<file path="src/rtl/cut_stream_adapter.sv">
`default_nettype none
// ============================================================================
//  Module   : cut_stream_adapter
//  Purpose  : Sits between the autotest controller and the hash core under
//             test. Captures the parallel test vector and streams it MSB-first
//             as R-bit chunks over valid/ready. It then waits for the core's
//             digest, latches it and raises end_cut until the controller
//             re-asserts rst_cut.
//  Options  : CUT_CYCLE_COUNT_EN adds a 32-bit saturating busy-cycle counter
//             on port cut_cycles (cycles spent in CLEAR, SEND and WAIT).
//  Revision : 1.0 - initial release
// ============================================================================
module cut_stream_adapter #(
  parameter int DATA_WIDTH = 128,
  parameter int N          = 88,
  parameter int R          = 8
) (
  input  logic                  clk,
  input  logic                  rst,
  input  logic                  rst_cut,
  input  logic [DATA_WIDTH-1:0] input_to_cut,
  output logic                  end_cut,
  output logic [N-1:0]          output_from_cut,
  output logic                  core_clear,
  output logic [R-1:0]          m_data,
  output logic                  m_valid,
  output logic                  m_last,
  input  logic                  m_ready,
  input  logic [N-1:0]          h_digest,
  input  logic                  h_valid
`ifdef CUT_CYCLE_COUNT_EN
  ,
  output logic [31:0]           cut_cycles
`endif
);

  // DATA_WIDTH is expected to be an exact multiple of R.
  localparam int               CHUNKS   = DATA_WIDTH / R;
  localparam int               CNT_W    = $clog2(CHUNKS) + 1;
  localparam logic [CNT_W-1:0] LAST_IDX = CNT_W'(CHUNKS - 1);

  typedef enum logic [2:0] {
    S_IDLE  = 3'd0,
    S_CLEAR = 3'd1,
    S_SEND  = 3'd2,
    S_WAIT  = 3'd3,
    S_DONE  = 3'd4
  } state_t;

  state_t                state_q, state_d;
  logic [DATA_WIDTH-1:0] sreg_q, sreg_d;
  logic [CNT_W-1:0]      cnt_q, cnt_d;
  logic [N-1:0]          digest_q, digest_d;
  logic                  valid_q, valid_d;
  logic                  last_q, last_d;
  logic                  end_q, end_d;
  logic                  clear_q, clear_d;
  logic                  abort_w;
  logic                  accept_w;

  // rst_cut outside IDLE wins over any handshake or digest in the same cycle.
  assign abort_w  = rst_cut && (state_q != S_IDLE);
  assign accept_w = valid_q && m_ready;

  // Next-state, shift register, chunk counter and digest capture.
  always_comb begin
    state_d  = state_q;
    sreg_d   = sreg_q;
    cnt_d    = cnt_q;
    digest_d = digest_q;
    if (abort_w) begin
      state_d  = S_IDLE;
      sreg_d   = '0;
      cnt_d    = '0;
      digest_d = '0;
    end else begin
      case (state_q)
        S_IDLE: begin
          sreg_d   = '0;
          cnt_d    = '0;
          digest_d = '0;
          if (!rst_cut) begin
            state_d = S_CLEAR;
          end
        end
        S_CLEAR: begin
          // The vector is captured here only; later changes do not matter.
          sreg_d  = input_to_cut;
          cnt_d   = '0;
          state_d = S_SEND;
        end
        S_SEND: begin
          if (accept_w) begin
            // Shifting left leaves zeros behind, so m_data reads 0 after
            // the final chunk has gone.
            sreg_d = sreg_q << R;
            cnt_d  = cnt_q + CNT_W'(1);
            if (cnt_q == LAST_IDX) begin
              state_d = S_WAIT;
            end
          end
        end
        S_WAIT: begin
          if (h_valid) begin
            digest_d = h_digest;
            state_d  = S_DONE;
          end
        end
        S_DONE: begin
          state_d = S_DONE;
        end
        default: begin
          state_d  = S_IDLE;
          sreg_d   = '0;
          cnt_d    = '0;
          digest_d = '0;
        end
      endcase
    end
  end

  // Output flags are decoded from the next state so they leave a flop.
  always_comb begin
    valid_d = (state_d == S_SEND);
    last_d  = (state_d == S_SEND) && (cnt_d == LAST_IDX);
    end_d   = (state_d == S_DONE);
    clear_d = (state_d == S_CLEAR);
  end

  // State and output registers; async reset clears everything at once.
  always_ff @(posedge clk or negedge rst) begin
    if (!rst) begin
      state_q  <= S_IDLE;
      sreg_q   <= '0;
      cnt_q    <= '0;
      digest_q <= '0;
      valid_q  <= 1'b0;
      last_q   <= 1'b0;
      end_q    <= 1'b0;
      clear_q  <= 1'b0;
    end else begin
      state_q  <= state_d;
      sreg_q   <= sreg_d;
      cnt_q    <= cnt_d;
      digest_q <= digest_d;
      valid_q  <= valid_d;
      last_q   <= last_d;
      end_q    <= end_d;
      clear_q  <= clear_d;
    end
  end

  assign m_data          = sreg_q[DATA_WIDTH-1 -: R];
  assign m_valid         = valid_q;
  assign m_last          = last_q;
  assign end_cut         = end_q;
  assign core_clear      = clear_q;
  assign output_from_cut = digest_q;

`ifdef CUT_CYCLE_COUNT_EN
  logic [31:0] cyc_q, cyc_d;

  // Busy-cycle count: zero in IDLE, frozen in DONE, saturating.
  always_comb begin
    cyc_d = cyc_q;
    if (state_d == S_IDLE) begin
      cyc_d = '0;
    end else if (((state_q == S_CLEAR) || (state_q == S_SEND) ||
                  (state_q == S_WAIT)) && (cyc_q != 32'hFFFF_FFFF)) begin
      cyc_d = cyc_q + 32'd1;
    end
  end

  // Counter register.
  always_ff @(posedge clk or negedge rst) begin
    if (!rst) begin
      cyc_q <= '0;
    end else begin
      cyc_q <= cyc_d;
    end
  end

  assign cut_cycles = cyc_q;
`else
  // Busy-cycle counter is not built.
`endif

endmodule
`default_nettype wire

</file>
<file path="config.mk">
export PLATFORM = asap7
export DESIGN_NAME = cut_stream_adapter
export DESIGN_NICKNAME = d
export VERILOG_FILES = /design/src/rtl/cut_stream_adapter.sv
export SDC_FILE = /design/constraint.sdc
export NUM_CORES = 1
export LEC_CHECK = 0
export BUFFER_PORTS_ARGS = -buffer_cell BUFx4_ASAP7_75t_R
export CAP_MARGIN = 20
export CORE_MARGIN = 2
export CORE_UTILIZATION = 32
export CORNER = BC
export DETAILED_ROUTE_END_ITERATION = 10
export HOLD_SLACK_MARGIN = 6.0
export PLACE_DENSITY_LB_ADDON = 0.05
export SYNTH_ARGS = -nofsm -noshare
export SYNTH_HDL_FRONTEND = slang
export SYNTH_SLANG_ARGS = --single-unit
</file>
<file path="constraint.sdc">
# times in ps, capacitances in fF
create_clock -name clk -period 510 [get_ports clk]
set_input_delay 102 -clock clk [delete_from_list [all_inputs] [get_ports clk]]
set_output_delay 102 -clock clk [all_outputs]
set_load 0.5 [all_outputs]
</file>
<file path="asap7_excerpts/config.mk">
# Some lines of asap7/config.mk
# The design's config.mk overrides what is set with ?=.
export DONT_USE_CELLS          = *x1p*_ASAP7* *xp*_ASAP7*
export DONT_USE_CELLS          += SDF* ICG*
export PLACE_DENSITY ?= 0.60
export MIN_ROUTING_LAYER       ?= M2
export MIN_CLK_ROUTING_LAYER   ?= M4
export MAX_ROUTING_LAYER       ?= M7
</file>
<file path="asap7_excerpts/tech.lef">
# Some lines of asap7/lef/asap7_tech_1x_201209.lef
LAYER M1
  TYPE ROUTING ;
  DIRECTION VERTICAL ;
  PITCH 0.036 ;
  WIDTH 0.018 ;
END M1
LAYER M2
  TYPE ROUTING ;
  DIRECTION HORIZONTAL ;
  WIDTH 0.018 ;
  PITCH 0.045 0.036 ;
END M2
LAYER M3
  TYPE ROUTING ;
  DIRECTION VERTICAL ;
  PITCH 0.036 ;
  WIDTH 0.018 ;
END M3
LAYER M4
  TYPE ROUTING ;
  DIRECTION HORIZONTAL ;
  PITCH 0.048 ;
  WIDTH 0.024 ;
END M4
LAYER M5
  TYPE ROUTING ;
  DIRECTION VERTICAL ;
  PITCH 0.048 ;
  WIDTH 0.024 ;
END M5
LAYER M6
  TYPE ROUTING ;
  DIRECTION HORIZONTAL ;
  PITCH 0.064 ;
  WIDTH 0.032 ;
END M6
LAYER M7
  TYPE ROUTING ;
  DIRECTION VERTICAL ;
  PITCH 0.064 ;
  WIDTH 0.032 ;
  TYPE ROUTING ;
  DIRECTION VERTICAL ;
END M7
# Some lines of asap7/lef/asap7sc7p5t_28_R_1x_220121a.lef
SITE asap7sc7p5t
  CLASS CORE ;
  SIZE 0.054 BY 0.270 ;
END asap7sc7p5t
</file>
<file path="asap7_excerpts/setRC.tcl">
# Some lines of asap7/setRC.tcl
# Resistance in kohm and capacitance in fF, per um of wire. Final timing uses extracted values instead.
set_layer_rc -layer M2 -resistance 4.62311E-02 -capacitance 1.84542E-01
set_layer_rc -layer M3 -resistance 3.63251E-02 -capacitance 1.53955E-01
set_layer_rc -layer M4 -resistance 2.03083E-02 -capacitance 1.89434E-01
set_layer_rc -layer M5 -resistance 1.93005E-02 -capacitance 1.71593E-01
set_layer_rc -layer M6 -resistance 1.18619E-02 -capacitance 1.76146E-01
set_layer_rc -layer M7 -resistance 1.25311E-02 -capacitance 1.47030E-01
set_wire_rc -signal -resistance 3.23151E-02 -capacitance 1.73323E-01
set_wire_rc -clock -resistance 5.13971E-02 -capacitance 1.44549E-01
</file>
<file path="asap7_excerpts/cells.lib">
/* Parts of the Liberty data used for synthesis and timing (excerpt, values as in the source). It
   holds, for a selection of cell families, the type with the most total area after synthesis of the
   first run. It also covers part of the worst setup path after synthesis of the first run. Delay
   tables are given for some arcs of that path. The other tables are samples, cut to their first
   index points. All files have the units and conditions of the first. Other cells, attributes and
   tables are omitted. */
/* asap7/lib/NLDM/asap7sc7p5t_AO_RVT_FF_nldm_211120.lib.gz */
library (asap7sc7p5t_AO_RVT_FF_nldm_211120) {
  delay_model : table_lookup;
  capacitive_load_unit (1,ff);
  leakage_power_unit : "1pW";
  time_unit : "1ps";
  voltage_unit : "1V";
  nom_temperature : 0;
  nom_voltage : 0.77;
  operating_conditions (PVT_0P77V_0C) {
    process : 1;
    temperature : 0;
    voltage : 0.77;
  }
  power_lut_template (power_template_7x7_x1) {
    variable_1 : input_transition_time;
    variable_2 : total_output_net_capacitance;
  }
  cell (AO22x2_ASAP7_75t_R) {
    area : 0.1458;
    leakage_power () {
      value : 123.291;
    }
    pin (Y) {
      direction : output;
      function : "(A1 * A2) + (B1 * B2)";
      max_capacitance : 92.16;
      internal_power () {
        related_pin : "B2";
        when : "(!A1 * !A2 * B1)";
        rise_power (power_template_7x7_x1) {
          index_1 ("5, 10, 20");
          index_2 ("1.44, 2.88");
          values ( \
            "0.216476, 0.225806", \
            "0.209628, 0.218411", \
            "0.204578, 0.210686" \
          );
        }
      }
    }
    pin (A1) {
      direction : input;
      capacitance : 0.572704;
    }
    pin (A2) {
      direction : input;
      capacitance : 0.622443;
    }
    pin (B1) {
      direction : input;
      capacitance : 0.609381;
    }
    pin (B2) {
      direction : input;
      capacitance : 0.648766;
    }
  }
}
/* asap7/lib/NLDM/asap7sc7p5t_INVBUF_RVT_FF_nldm_220122.lib.gz */
library (asap7sc7p5t_INVBUF_RVT_FF_nldm_211120) {
  lu_table_template (delay_template_7x7_x1) {
    variable_1 : input_net_transition;
    variable_2 : total_output_net_capacitance;
  }
  cell (BUFx3_ASAP7_75t_R) {
    area : 0.08748;
    pin (Y) {
      direction : output;
      function : "A";
      max_capacitance : 92.16;
      timing () {
        related_pin : "A";
        timing_sense : positive_unate;
        timing_type : combinational;
        cell_rise (delay_template_7x7_x1) {
          index_1 ("5, 10, 20, 40, 80, 160, 320");
          index_2 ("1.44, 2.88, 5.76, 11.52, 23.04, 46.08, 92.16");
          values ( \
            "11.5991, 13.2707, 16.1685, 21.4832, 31.7658, 52.1587, 92.8633", \
            "13.1278, 14.7776, 17.6644, 22.9715, 33.2555, 53.6453, 94.3518", \
            "15.8255, 17.495, 20.3944, 25.6585, 35.9459, 56.3511, 97.0527", \
            "19.397, 21.1285, 24.0605, 29.4169, 39.6587, 60.0748, 100.767", \
            "24.01, 25.8579, 28.8689, 34.2457, 44.549, 64.9698, 105.804", \
            "29.7434, 31.8028, 35.0564, 40.4207, 50.6544, 71.1613, 111.883", \
            "36.184, 38.5544, 42.1955, 48.0169, 58.3653, 78.6883, 119.356" \
          );
        }
      }
    }
    pin (A) {
      direction : input;
      capacitance : 0.693513;
    }
  }
  cell (INVx1_ASAP7_75t_R) {
    area : 0.04374;
    leakage_power () {
      value : 32.6162;
    }
    pin (Y) {
      direction : output;
      function : "!A";
      max_capacitance : 46.08;
    }
    pin (A) {
      direction : input;
      capacitance : 0.683716;
    }
  }
}
/* asap7/lib/NLDM/asap7sc7p5t_SIMPLE_RVT_FF_nldm_211120.lib.gz */
library (asap7sc7p5t_SIMPLE_RVT_FF_nldm_250407) {
  lu_table_template (delay_template_7x7) {
    variable_1 : input_net_transition;
    variable_2 : total_output_net_capacitance;
  }
  cell (AND2x4_ASAP7_75t_R) {
    area : 0.1458;
    pin (Y) {
      direction : output;
      function : "(A * B)";
      max_capacitance : 184.32;
      timing () {
        related_pin : "B";
        timing_sense : positive_unate;
        timing_type : combinational;
        cell_rise (delay_template_7x7) {
          index_1 ("5, 10, 20, 40, 80, 160, 320");
          index_2 ("2.88, 5.76, 11.52, 23.04, 46.08, 92.16, 184.32");
          values ( \
            "14.0492, 16.5452, 20.8609, 28.7808, 44.1583, 74.7182, 135.736", \
            "15.5063, 17.9984, 22.314, 30.2444, 45.6274, 76.1916, 137.231", \
            "18.0845, 20.5913, 24.9055, 32.8447, 48.2361, 78.8027, 139.829", \
            "21.4356, 23.9774, 28.3677, 36.4382, 51.8432, 82.4045, 143.436", \
            "25.8018, 28.368, 32.7724, 40.7737, 56.2754, 86.9663, 148", \
            "31.0228, 33.8, 38.2879, 46.2863, 61.7711, 92.3017, 153.415", \
            "36.722, 39.8837, 44.7788, 52.8986, 68.2832, 98.8478, 159.849" \
          );
        }
      }
    }
    pin (A) {
      direction : input;
      capacitance : 1.12829;
    }
    pin (B) {
      direction : input;
      capacitance : 1.0873;
    }
  }
  cell (AND3x1_ASAP7_75t_R) {
    area : 0.08748;
    cell_leakage_power : 64.4823;
    leakage_power () {
      value : 64.4823;
    }
    pin (Y) {
      direction : output;
      function : "(A * B * C)";
      max_capacitance : 46.08;
    }
    pin (A) {
      direction : input;
      capacitance : 0.653322;
    }
    pin (B) {
      direction : input;
      capacitance : 0.612447;
    }
    pin (C) {
      direction : input;
      capacitance : 0.645417;
    }
  }
}
/* asap7/lib/NLDM/asap7sc7p5t_SEQ_RVT_FF_nldm_220123.lib */
library (asap7sc7p5t_SEQ_RVT_FF_nldm_220123) {
  power_lut_template (passive_power_template_7x1) {
    variable_1 : input_transition_time;
  }
  cell (DFFASRHQNx1_ASAP7_75t_R) {
    area : 0.37908;
    leakage_power () {
      value : 190.671;
    }
    pin (QN) {
      direction : output;
      function : "IQN";
      max_capacitance : 46.08;
    }
    pin (CLK) {
      direction : input;
      capacitance : 0.503152;
      internal_power () {
        when : "(!D * !RESETN * !SETN * !QN)";
        rise_power (passive_power_template_7x1) {
          index_1 ("5, 10, 20");
          values ( \
            "0.3345, 0.32966, 0.324972" \
          );
        }
      }
    }
    pin (D) {
      direction : input;
      capacitance : 0.623429;
    }
    pin (RESETN) {
      direction : input;
      capacitance : 0.802909;
    }
    pin (SETN) {
      direction : input;
      capacitance : 1.16446;
    }
    ff (IQN,IQNN) {
      clear : "!SETN";
      clocked_on : "CLK";
      next_state : "!D";
      preset : "!RESETN";
    }
  }
}
</file>
Use of the excerpt's cells after synthesis of the first run
- cells by type (cell type ; number ; area (µm²)):
    DFFASRHQNx1 ; 227 ; 86.051
    AO22x2 ; 120 ; 17.496
    INVx1 ; 229 ; 10.016
    AND3x1 ; 94 ; 8.223
    AND2x4 ; 3 ; 0.437
    BUFx3 ; 4 ; 0.350
    other types (29) ; 374 ; 37.529
    total ; 1051 ; 160.103

Worst setup path after synthesis of the first run, arc by arc
No wires, ideal clock.
- path kind: input-to-reg
- input arrival: 102.0 ps
- arc by arc (cell type ; pins ; edge in and out ; slew at the input (ps) ; load (fF) ; cell delay (ps)):
    BUFx8 ; A to Y ; fall to fall ; 0.0 ; 7.63 ; 17.3
    INVx1 ; A to Y ; fall to rise ; 10.7 ; 2.52 ; 11.9
    AND3x2 ; A to Y ; rise to rise ; 17.4 ; 3.30 ; 26.8
    AND2x4 ; B to Y ; rise to rise ; 16.0 ; 4.16 ; 18.2
    BUFx3 ; A to Y ; rise to rise ; 10.4 ; 6.46 ; 18.4
    BUFx3 ; A to Y ; rise to rise ; 16.0 ; 6.34 ; 19.8
    AO21x1 ; A2 to Y ; rise to rise ; 15.9 ; 0.62 ; 14.7
- arrival time: 229.2 ps
- required time: 495.3 ps
- setup slack: 266.1 ps

==> impl_metrics.tcl, run 1 <==
set metrics [dict create \
    synthArstFlopShare 1.00 \
    setup_viol 0 \
    std_cell_rows 82 \
    holdBufCountCts 0 \
    crit_required_ps 557 \
    finalNonFillerCells 1690 \
    swShare 0.381 \
    outcome "finished clean" \
    rrSetupSlack_ps 158 \
    via_count 12500 \
    slew_violations 0 \
    io_pins 321 \
    diodes 0 \
    gp_congestion 0.548 \
    p_int_w 0.00124 \
    r2r_cells 6 \
    core_um2 494 \
    rsz0062_at_grt "no" \
    drc 0 \
    finalInstanceArea_um2 205 \
    postSynthCellCount 1051 \
    relSlewSlack 0.334 \
    cts_max_level 1 \
    crit_end "sreg_q[63]$_DFFE_PN0P_" \
    synth_seq_cells 227 \
    area.growth.synth_to_final_pct 28.2 \
    drive_gt1_frac 0.330 \
    gr-total-overflow 0 \
    p_leak_nw 100 \
    combPwrFrac 0.397 \
    worstMarginPinSlew_ps 213 \
    dr.first_iter.drc_count 276 \
    grt_use_total 0.0794 \
    die_y_um 26.4 \
    cp.arrival_ps 398 \
    finalCritPeriodShare 0.689 \
    crit_path_end_kind "flip-flop" \
    maxCapViolCount 0 \
    clk_latency_ps 65 \
    grtUsagem3 0.136 \
    die_w_um 26.4 \
    switchingPower_w 0.000763 \
    viasPerCell 7.37 \
    clock_path_buffers 3 \
    syn_area_per_cell_um2 0.152 \
    cts_inserted_buffers 15 \
    cts.sinks 227 \
    post_synth_num_cell_types 35 \
    cts_setup_buffers 0 \
    routedWlPerCell_um 2.83 \
    r2r_start "state_q[1]$_DFF_PN0_" \
    fp.dieArea_um2 695 \
    ys.flop_type "DFFASRHQNx1" \
    seq_power_share 0.334 \
    grtUsagem2 0.185 \
    grt_pass1_vias 10900 \
    clk_pin_slew_worst_paths_ps 16 \
    detailed_place.area_um2 199 \
    grt_busiest_layer "M2" \
    drt.antenna.violating_nets 0 \
    port-buffer-count 320 \
    reg2reg_to "sreg_q[63]$_DFFE_PN0P_" \
    postCtsResizedCells 0 \
    start_kind "flip-flop" \
    grt_max_degree 126 \
    ys_seq_area_frac 0.537 \
    drtPass1Iterations 4 \
    power_w 0.00200 \
    skew_ps 7.51 \
    yosysWarnings 1 \
    path_class "flip-flop to flip-flop" \
    cts_tree "done" \
    clock.fmax_mhz 2840 \
    synth.cell_area_um2 160 \
    hpwl_um 3300 \
    finalSetupTns_ps 0 \
    hold_viol_final 0 \
    cts-root-buf "BUFx8" \
    clkPwrFrac 0.269 \
    critPathMaxFanout 125 \
    start_util 0.324 \
    ir_drop_mv 3.33 \
    routed_wl_um 4790 \
    cp-startpoint "state_q[1]$_DFF_PN0_" \
    hold_class "input port to async pin" \
    post-route-min-period_ps 352 \
    grt_pass1_wl_um 6990 \
    globalRoutem4Util 0.0318 \
    nets 1741 \
    placed_cells 1667 \
    powerDensity_nw_per_um2 9750 \
]
[worst max-delay path, stage by stage, from the launching register on]
cell and delay, ps:
DFFASRHQNx1 78, INVx8 39, NAND2x1 28, OA21x2 30, NOR2x2 28, BUFx3 57, AO22x2 34
[flip-flops by register name, summed over array words and instances, names as in the netlist]
| signal | count |
|---|---|
| state_q | 2 |
| cnt_q | 5 |
| core_clear | 1 |
| sreg_q | 128 |
| end_cut | 1 |
| output_from_cut | 88 |
| m_last | 1 |
| m_valid | 1 |
[kinds of logic after synthesis]
group / after synthesis / share of synthesized area
other: 1 / 0.000273
and+or+nand+nor: 133 / 0.0770
DFF: 227 / 0.537
AOI/OAI and AO/OA: 352 / 0.261
buffers and inverters: 338 / 0.124
[Yosys cell counts (2+ instances only)]
master | count | area, um^2
AND2x2 | 4 | 0.350
AND2x4 | 3 | 0.437
AND3x1 | 94 | 8.22
AO21x1 | 92 | 8.05
AO22x2 | 120 | 17.5
AO32x1 | 128 | 14.9
AOI21x1 | 3 | 0.350
BUFx2 | 82 | 5.98
BUFx3 | 4 | 0.350
BUFx6f | 19 | 2.77
DFFASRHQNx1 | 227 | 86.1
INVx1 | 229 | 10.0
NAND2x1 | 7 | 0.612
NAND2x2 | 2 | 0.292
NOR2x1 | 3 | 0.262
NOR2x2 | 2 | 0.292
OA21x2 | 5 | 0.510
OR2x2 | 2 | 0.175
OR2x4 | 2 | 0.233
OR3x1 | 4 | 0.350
OR4x1 | 5 | 0.510
[placed cells by master, fill, tap and decap left out, types with 2 or more instances in the layout]
| cell | count |
|---|---|
| BUFx6f | 6 |
| AND3x2 | 2 |
| OR4x1 | 5 |
| AO21x1 | 92 |
| TIEHIx1 | 227 |
| NOR2x2 | 2 |
| OR2x4 | 2 |
| NOR2x1 | 3 |
| AND3x1 | 93 |
| DFFASRHQNx1 | 227 |
| AO22x2 | 120 |
| OR3x1 | 4 |
| BUFx16f | 12 |
| BUFx12 | 2 |
| BUFx8 | 5 |
| NAND2x1 | 7 |
| AOI21x1 | 3 |
| BUFx4 | 319 |
| AND2x4 | 3 |
| OA21x2 | 5 |
| AO32x1 | 128 |
| BUFx3 | 7 |
| INVx1 | 228 |
| NAND2x2 | 2 |
| AND2x2 | 4 |
| BUFx2 | 2 |
| OR2x2 | 2 |
[final cells by class]
cell class	count	area (um^2)
fillers	2543	289
flip-flops and latches	227	86.1
multi-input cells	485	54.2
repair buffers	333	34.2
inverters	231	10.3
tie cells	227	9.93
clock buffers	21	5.34
well taps	164	4.78
clock inverters	2	0.423
[how the worst min path moves through the flow]
stage	end	slack (ps)	cells past startpoint
2_1_floorplan	sreg_q[78]$_DFFE_PN0P_	45	2
3_5_place_dp	sreg_q[0]$_DFFE_PN0P_	46	2
3_3_place_gp	sreg_q[0]$_DFFE_PN0P_	46	2
5_1_grt	output_from_cut[61]$_DFFE_PN0P_	44	1
4_1_cts	sreg_q[0]$_DFFE_PN0P_	47	2
6_report	output_from_cut[61]$_DFFE_PN0P_	45	1
[power by group through the flow]
| stage | logic [W] | clock network [W] | registers, W |
|---|---|---|---|
| 2_1_floorplan | 0.000693 | 0 | 0.000669 |
| 3_3_place_gp | 0.000792 | 0 | 0.000679 |
| 3_5_place_dp | 0.000792 | 0 | 0.000679 |
| 4_1_cts | 0.000794 | 0.000550 | 0.000669 |
| 5_1_grt | 0.000835 | 0.000568 | 0.000673 |
| 6_report | 0.000794 | 0.000538 | 0.000669 |
[routing by layer]
metal	wire length (um)	vias to the layer above
M7	0	-
M6	0	0
M5	411	4
M4	484	244
M3	1970	812
M2	1920	7024
M1	-	4378
[per-stage QoR]
stage	util	setup slack (ps)	hold WS, ps
floorplan	-	266	45.0
global placement	0.404	172	46.1
detailed placement	0.404	171	46.4
CTS	0.416	162	46.5
global route	0.416	148	44.3
finish	0.416	158	45.2
No activity file was read; power rests on OpenSTA's default activity.
==> run 2: changes to the inputs <==
clock period = 330 ps   (was 510 ps; I/O delays follow)
==> impl_metrics.tcl, run 2 (synthesis gave the netlist of run 1 again) <==
set metrics [dict create \
    outcome "finished clean" \
    power_w 0.00311 \
    crit_family "flip-flops" \
    cts-root-buf "BUFx8" \
    wl_m2_um 1920 \
    setup_viol 0 \
    post-route-min-period_ps 294 \
    route.m3.wl_um 2050 \
    combPwrFrac 0.408 \
    cts_setup_buffers 0 \
    via_count 12400 \
    wl_m4_um 501 \
    area.growth.synth_to_final_pct 29.3 \
    io_pins 321 \
    layout_common_cells "BUFx4 (319), INVx1 (228), DFFASRHQNx1 (227), TIEHIx1 (227), AO32x1 (128)" \
    grt_max_degree 80 \
    nets 1759 \
    path_class "flip-flop to flip-flop" \
    relSlewSlack 0.345 \
    grt_use_total 0.0796 \
    start_util 0.324 \
    holdBufCountCts 1 \
    clk_pin_slew_worst_paths_ps 12 \
    seq_power_share 0.331 \
    gr-total-overflow 0 \
    cts_max_level 1 \
    critPathMaxFanout 59 \
    die_y_um 26.4 \
    grt_pass1_vias 11000 \
    clock.fmax_mhz 3400 \
    p_int_w 0.00192 \
    std_cell_rows 82 \
    postCtsResizedCells 0 \
    grt_pass1_wl_um 6970 \
    gp_congestion 0.551 \
    rrSetupSlack_ps 36 \
    worstMarginPinSlew_ps 209 \
    fp.dieArea_um2 695 \
    largest_reg_flops 128 \
    routedWlPerCell_um 2.83 \
    clkPwrFrac 0.261 \
    hpwl_um 3450 \
    crit_path_end_kind "flip-flop" \
    largest-register "sreg_q" \
    final_common_cell "BUFx4" \
    cts_tree "done" \
    finalCritPeriodShare 0.891 \
    slew_violations 0 \
    maxCapViolCount 0 \
    hold_class "input port to async pin" \
    cp_slowest_cell "DFFASRHQNx1" \
    cts_inserted_buffers 15 \
    viasPerCell 7.26 \
    drtPass1Iterations 3 \
    slowest_delay_ps 77 \
    dr.first_iter.drc_count 329 \
    routed_wl_um 4830 \
    clk_latency_ps 64 \
    p_leak_nw 102 \
    drt.antenna.violating_nets 0 \
    hold_viol_final 0 \
    diodes 0 \
    clock_path_buffers 3 \
    path_buf_inv 2 \
    drc 0 \
    drive_gt1_frac 0.339 \
    path_cells "INVx8 -> NAND2x1 -> OA21x2 -> NOR2x2 -> BUFx6f -> AO22x2" \
    crit_required_ps 379 \
    powerDensity_nw_per_um2 15000 \
    die_w_um 26.4 \
    switchingPower_w 0.00119 \
    core_um2 494 \
    ir_drop_mv 4.56 \
    start_kind "flip-flop" \
    port-buffer-count 320 \
    swShare 0.382 \
    cts.sinks 227 \
    skew_ps 6.11 \
    cp.arrival_ps 343 \
    rsz0062_at_grt "no" \
    finalSetupTns_ps 0 \
]
==> run 2: cell count changes in the layout (fill, tap and decap cells not counted), sizes merged <==
cell,change
BUF,+19
==> run 2: cell type report <==
type                       count  area [um^2]
clock inverter                 2        0.437
timing repair buffer         351         36.1
fill                        2534          287
clock buffer                  22         5.19
sequential                   227         86.1
multi-input combinational    485         54.2
tap                          164         4.78
tie                          227         9.93
inverter                     231         10.3
==> run 2: path summary, 6_finish.rpt <==
kind                                       startpoint                               to  depth (start not counted)
worst min register to register  sreg_q[5]$_DFFE_PN0P_            sreg_q[5]$_DFFE_PN0P_                          2
min in group clk                              rst_cut                end_cut$_DFF_PN0_                          2
worst min-delay path                              rst  output_from_cut[66]$_DFFE_PN0P_                          2
worst max-delay path             state_q[1]$_DFF_PN0_          sreg_q[127]$_DFFE_PN0P_                          6
worst max register to register   state_q[1]$_DFF_PN0_          sreg_q[127]$_DFFE_PN0P_                          6
max in group asynchronous                         rst           sreg_q[66]$_DFFE_PN0P_                          3
==> run 2: stage by stage <==
step / utilization / setup slack, ps / instance area [um^2] / hold WS, ps / std cells
2_1_floorplan: - / 122 / 170 / 45.0 / 1277
3_3_place_gp: 0.408 / 51.5 / 201 / 46.2 / 1684
3_5_place_dp: 0.408 / 49.4 / 201 / 46.4 / 1684
4_1_cts: 0.419 / 44.2 / 207 / 13.3 / 1709
5_1_grt: 0.419 / 23.7 / 207 / 11.3 / 1709
6_report: 0.419 / 35.9 / 207 / 14.0 / 1709
==> run 2: routing by layer <==
layer	global-route usage	share of wire	vias up
M1	-	-	4415
M2	0.182	0.40	7022
M3	0.140	0.42	717
M4	0.0362	0.10	252
M5	0.0369	0.075	0
M6	0	0	0
M7	0	0	-
==> run 2: power groups by stage <==
stage               Sequential (W)  Clock (W)  Combinational (W)
floorplan                  0.00103          0            0.00107
global placement           0.00104          0            0.00127
detailed placement         0.00104          0            0.00127
CTS                        0.00103   0.000827            0.00127
global route               0.00104   0.000857            0.00133
finish                     0.00103   0.000810            0.00127
==> run 3: changes to the inputs <==
--- a/config.mk
+++ b/config.mk
@@ -15,2 +15,3 @@
 export PLACE_DENSITY_LB_ADDON = 0.05
+export SKIP_LAST_GASP = 1
 export SYNTH_ARGS = -nofsm -noshare
==> constraint.sdc (replaced) <==
# times in ps, capacitances in fF
create_clock -name clk -period 280 [get_ports clk]
set_input_delay 56 -clock clk [delete_from_list [all_inputs] [get_ports clk]]
set_output_delay 56 -clock clk [all_outputs]
set_load 1 [all_outputs]
==> impl_metrics.tcl, run 3 (synthesis gave the netlist of run 1 again) <==
set metrics [dict create \
    gp_congestion 0.544 \
    die_y_um 26.4 \
    drive_gt1_frac 0.340 \
    drc 0 \
    power_w 0.00362 \
    cp.arrival_ps 304 \
    switchingPower_w 0.00140 \
    hold_viol_final 0 \
    hpwl_um 3510 \
    layout_common_cells "BUFx4 (319), INVx1 (228), DFFASRHQNx1 (227), TIEHIx1 (227), AO32x1 (128)" \
    viasPerCell 7.27 \
    clk_latency_ps 67 \
    fp.dieArea_um2 695 \
    place_ws_ps 33.1 \
    clk_pin_slew_worst_paths_ps 19 \
    routed_wl_um 4820 \
    swShare 0.386 \
    grt_pass1_wl_um 7030 \
    cts_inserted_buffers 15 \
    finalCritPeriodShare 0.918 \
    holdBufCountCts 2 \
    finalSetupTns_ps 0 \
    cts.sinks 227 \
    p_leak_nw 102 \
    crit_path_end_kind "flip-flop" \
    final_common_cell "BUFx4" \
    powerDensity_nw_per_um2 17500 \
    globalRoutem4Util 0.0341 \
    wl_m4_um 497 \
    cts_max_level 1 \
    grt_use_total 0.0801 \
    detailed_place.area_um2 202 \
    relSlewSlack 0.489 \
    largest-register "sreg_q" \
    clock_path_buffers 3 \
    rsz0062_at_grt "no" \
    drtPass1Iterations 6 \
    cts-root-buf "BUFx8" \
    diodes 0 \
    routedWlPerCell_um 2.81 \
    combPwrFrac 0.417 \
    gr-total-overflow 0 \
    ir_drop_mv 5.63 \
    slew_violations 0 \
    timing.final.ws_setup_ps 23.0 \
    port-buffer-count 320 \
    grt_pass1_vias 11000 \
    grtUsagem2 0.187 \
    via_count 12400 \
    crit_required_ps 327 \
    path_class "flip-flop to flip-flop" \
    cts_tree "done" \
    hold_class "input port to flip-flop" \
    finalNonFillerCells 1712 \
    placed_cells 1688 \
    io_pins 321 \
    route.m3.wl_um 2020 \
    clkPwrFrac 0.249 \
    worstMarginPinSlew_ps 164 \
    core_um2 494 \
    die_w_um 26.4 \
    start_util 0.324 \
    dr.first_iter.drc_count 320 \
    clock.fmax_mhz 3890 \
    p_int_w 0.00222 \
    start_kind "flip-flop" \
    maxCapViolCount 0 \
    skew_ps 6.90 \
    critPathMaxFanout 29 \
    wl_m2_um 1900 \
    grt_max_degree 83 \
    postCtsResizedCells 0 \
    grtUsagem3 0.138 \
    seq_power_share 0.334 \
    grt_busiest_layer "M2" \
    area.growth.synth_to_final_pct 29.4 \
    drt.antenna.violating_nets 0 \
    finalInstanceArea_um2 207 \
    setup_viol 0 \
    outcome "finished clean" \
    std_cell_rows 82 \
    post-route-min-period_ps 257 \
    nets 1765 \
    cts_setup_buffers 0 \
    largest_reg_flops 128 \
]
[run 3: path summary, 6_finish.rpt]
check	endpoint	depth (start not counted)	slack [ps]	startpoint
setup / recovery	sreg_q[64]$_DFFE_PN0P_	7	23	end_cut$_DFF_PN0_
hold / removal	sreg_q[1]$_DFFE_PN0P_	2	9	input_to_cut[1]
setup reg to reg	sreg_q[64]$_DFFE_PN0P_	7	23	end_cut$_DFF_PN0_
hold reg to reg	sreg_q[0]$_DFFE_PN0P_	2	47	sreg_q[0]$_DFFE_PN0P_
max in group asynchronous	output_from_cut[44]$_DFFE_PN0P_	4	150	rst
min in group asynchronous	output_from_cut[66]$_DFFE_PN0P_	3	16	rst
[run 3: power groups by stage]
stage	Sequential, W	Clock, W	Combinational (W)
5_1_grt	0.00122	0.000954	0.00159
3_3_place_gp	0.00123	0	0.00152
6_report	0.00121	0.000901	0.00151
3_5_place_dp	0.00123	0	0.00152
2_1_floorplan	0.00122	0	0.00127
4_1_cts	0.00121	0.000920	0.00152
[run 3: cell type report]
cell class                      instances  area (um^2)
Multi-Input combinational cell        485         54.2
Timing Repair Buffer                  357         36.9
Clock inverter                          2        0.394
Fill cell                            2562          287
Tie cell                              227         9.93
Sequential cell                       227         86.1
Tap cell                              164         4.78
Inverter                              231         10.3
Clock buffer                           19         4.67
[run 3: per-layer routing]
metal | part of all wire | up-vias
M1 | - | 4424
M5 | 0.083 | 2
M6 | 0 | 0
M2 | 0.39 | 6962
M4 | 0.10 | 235
M7 | 0 | -
M3 | 0.42 | 816
[run 3: worst max-delay path, cell delays in order, from the launching register on]
cell and delay (ps):
DFFASRHQNx1 69, INVx6 10, OR3x2 31, AND2x4 18, OA21x2 16, NOR2x2 24, BUFx6f 30, AO22x2 23
[run 3: stage by stage]
step	hold WS, ps	util
2_1_floorplan	39.1	-
3_3_place_gp	46.1	0.409
6_report	9.26	0.420
4_1_cts	7.20	0.420
5_1_grt	8.08	0.420
3_5_place_dp	46.7	0.409
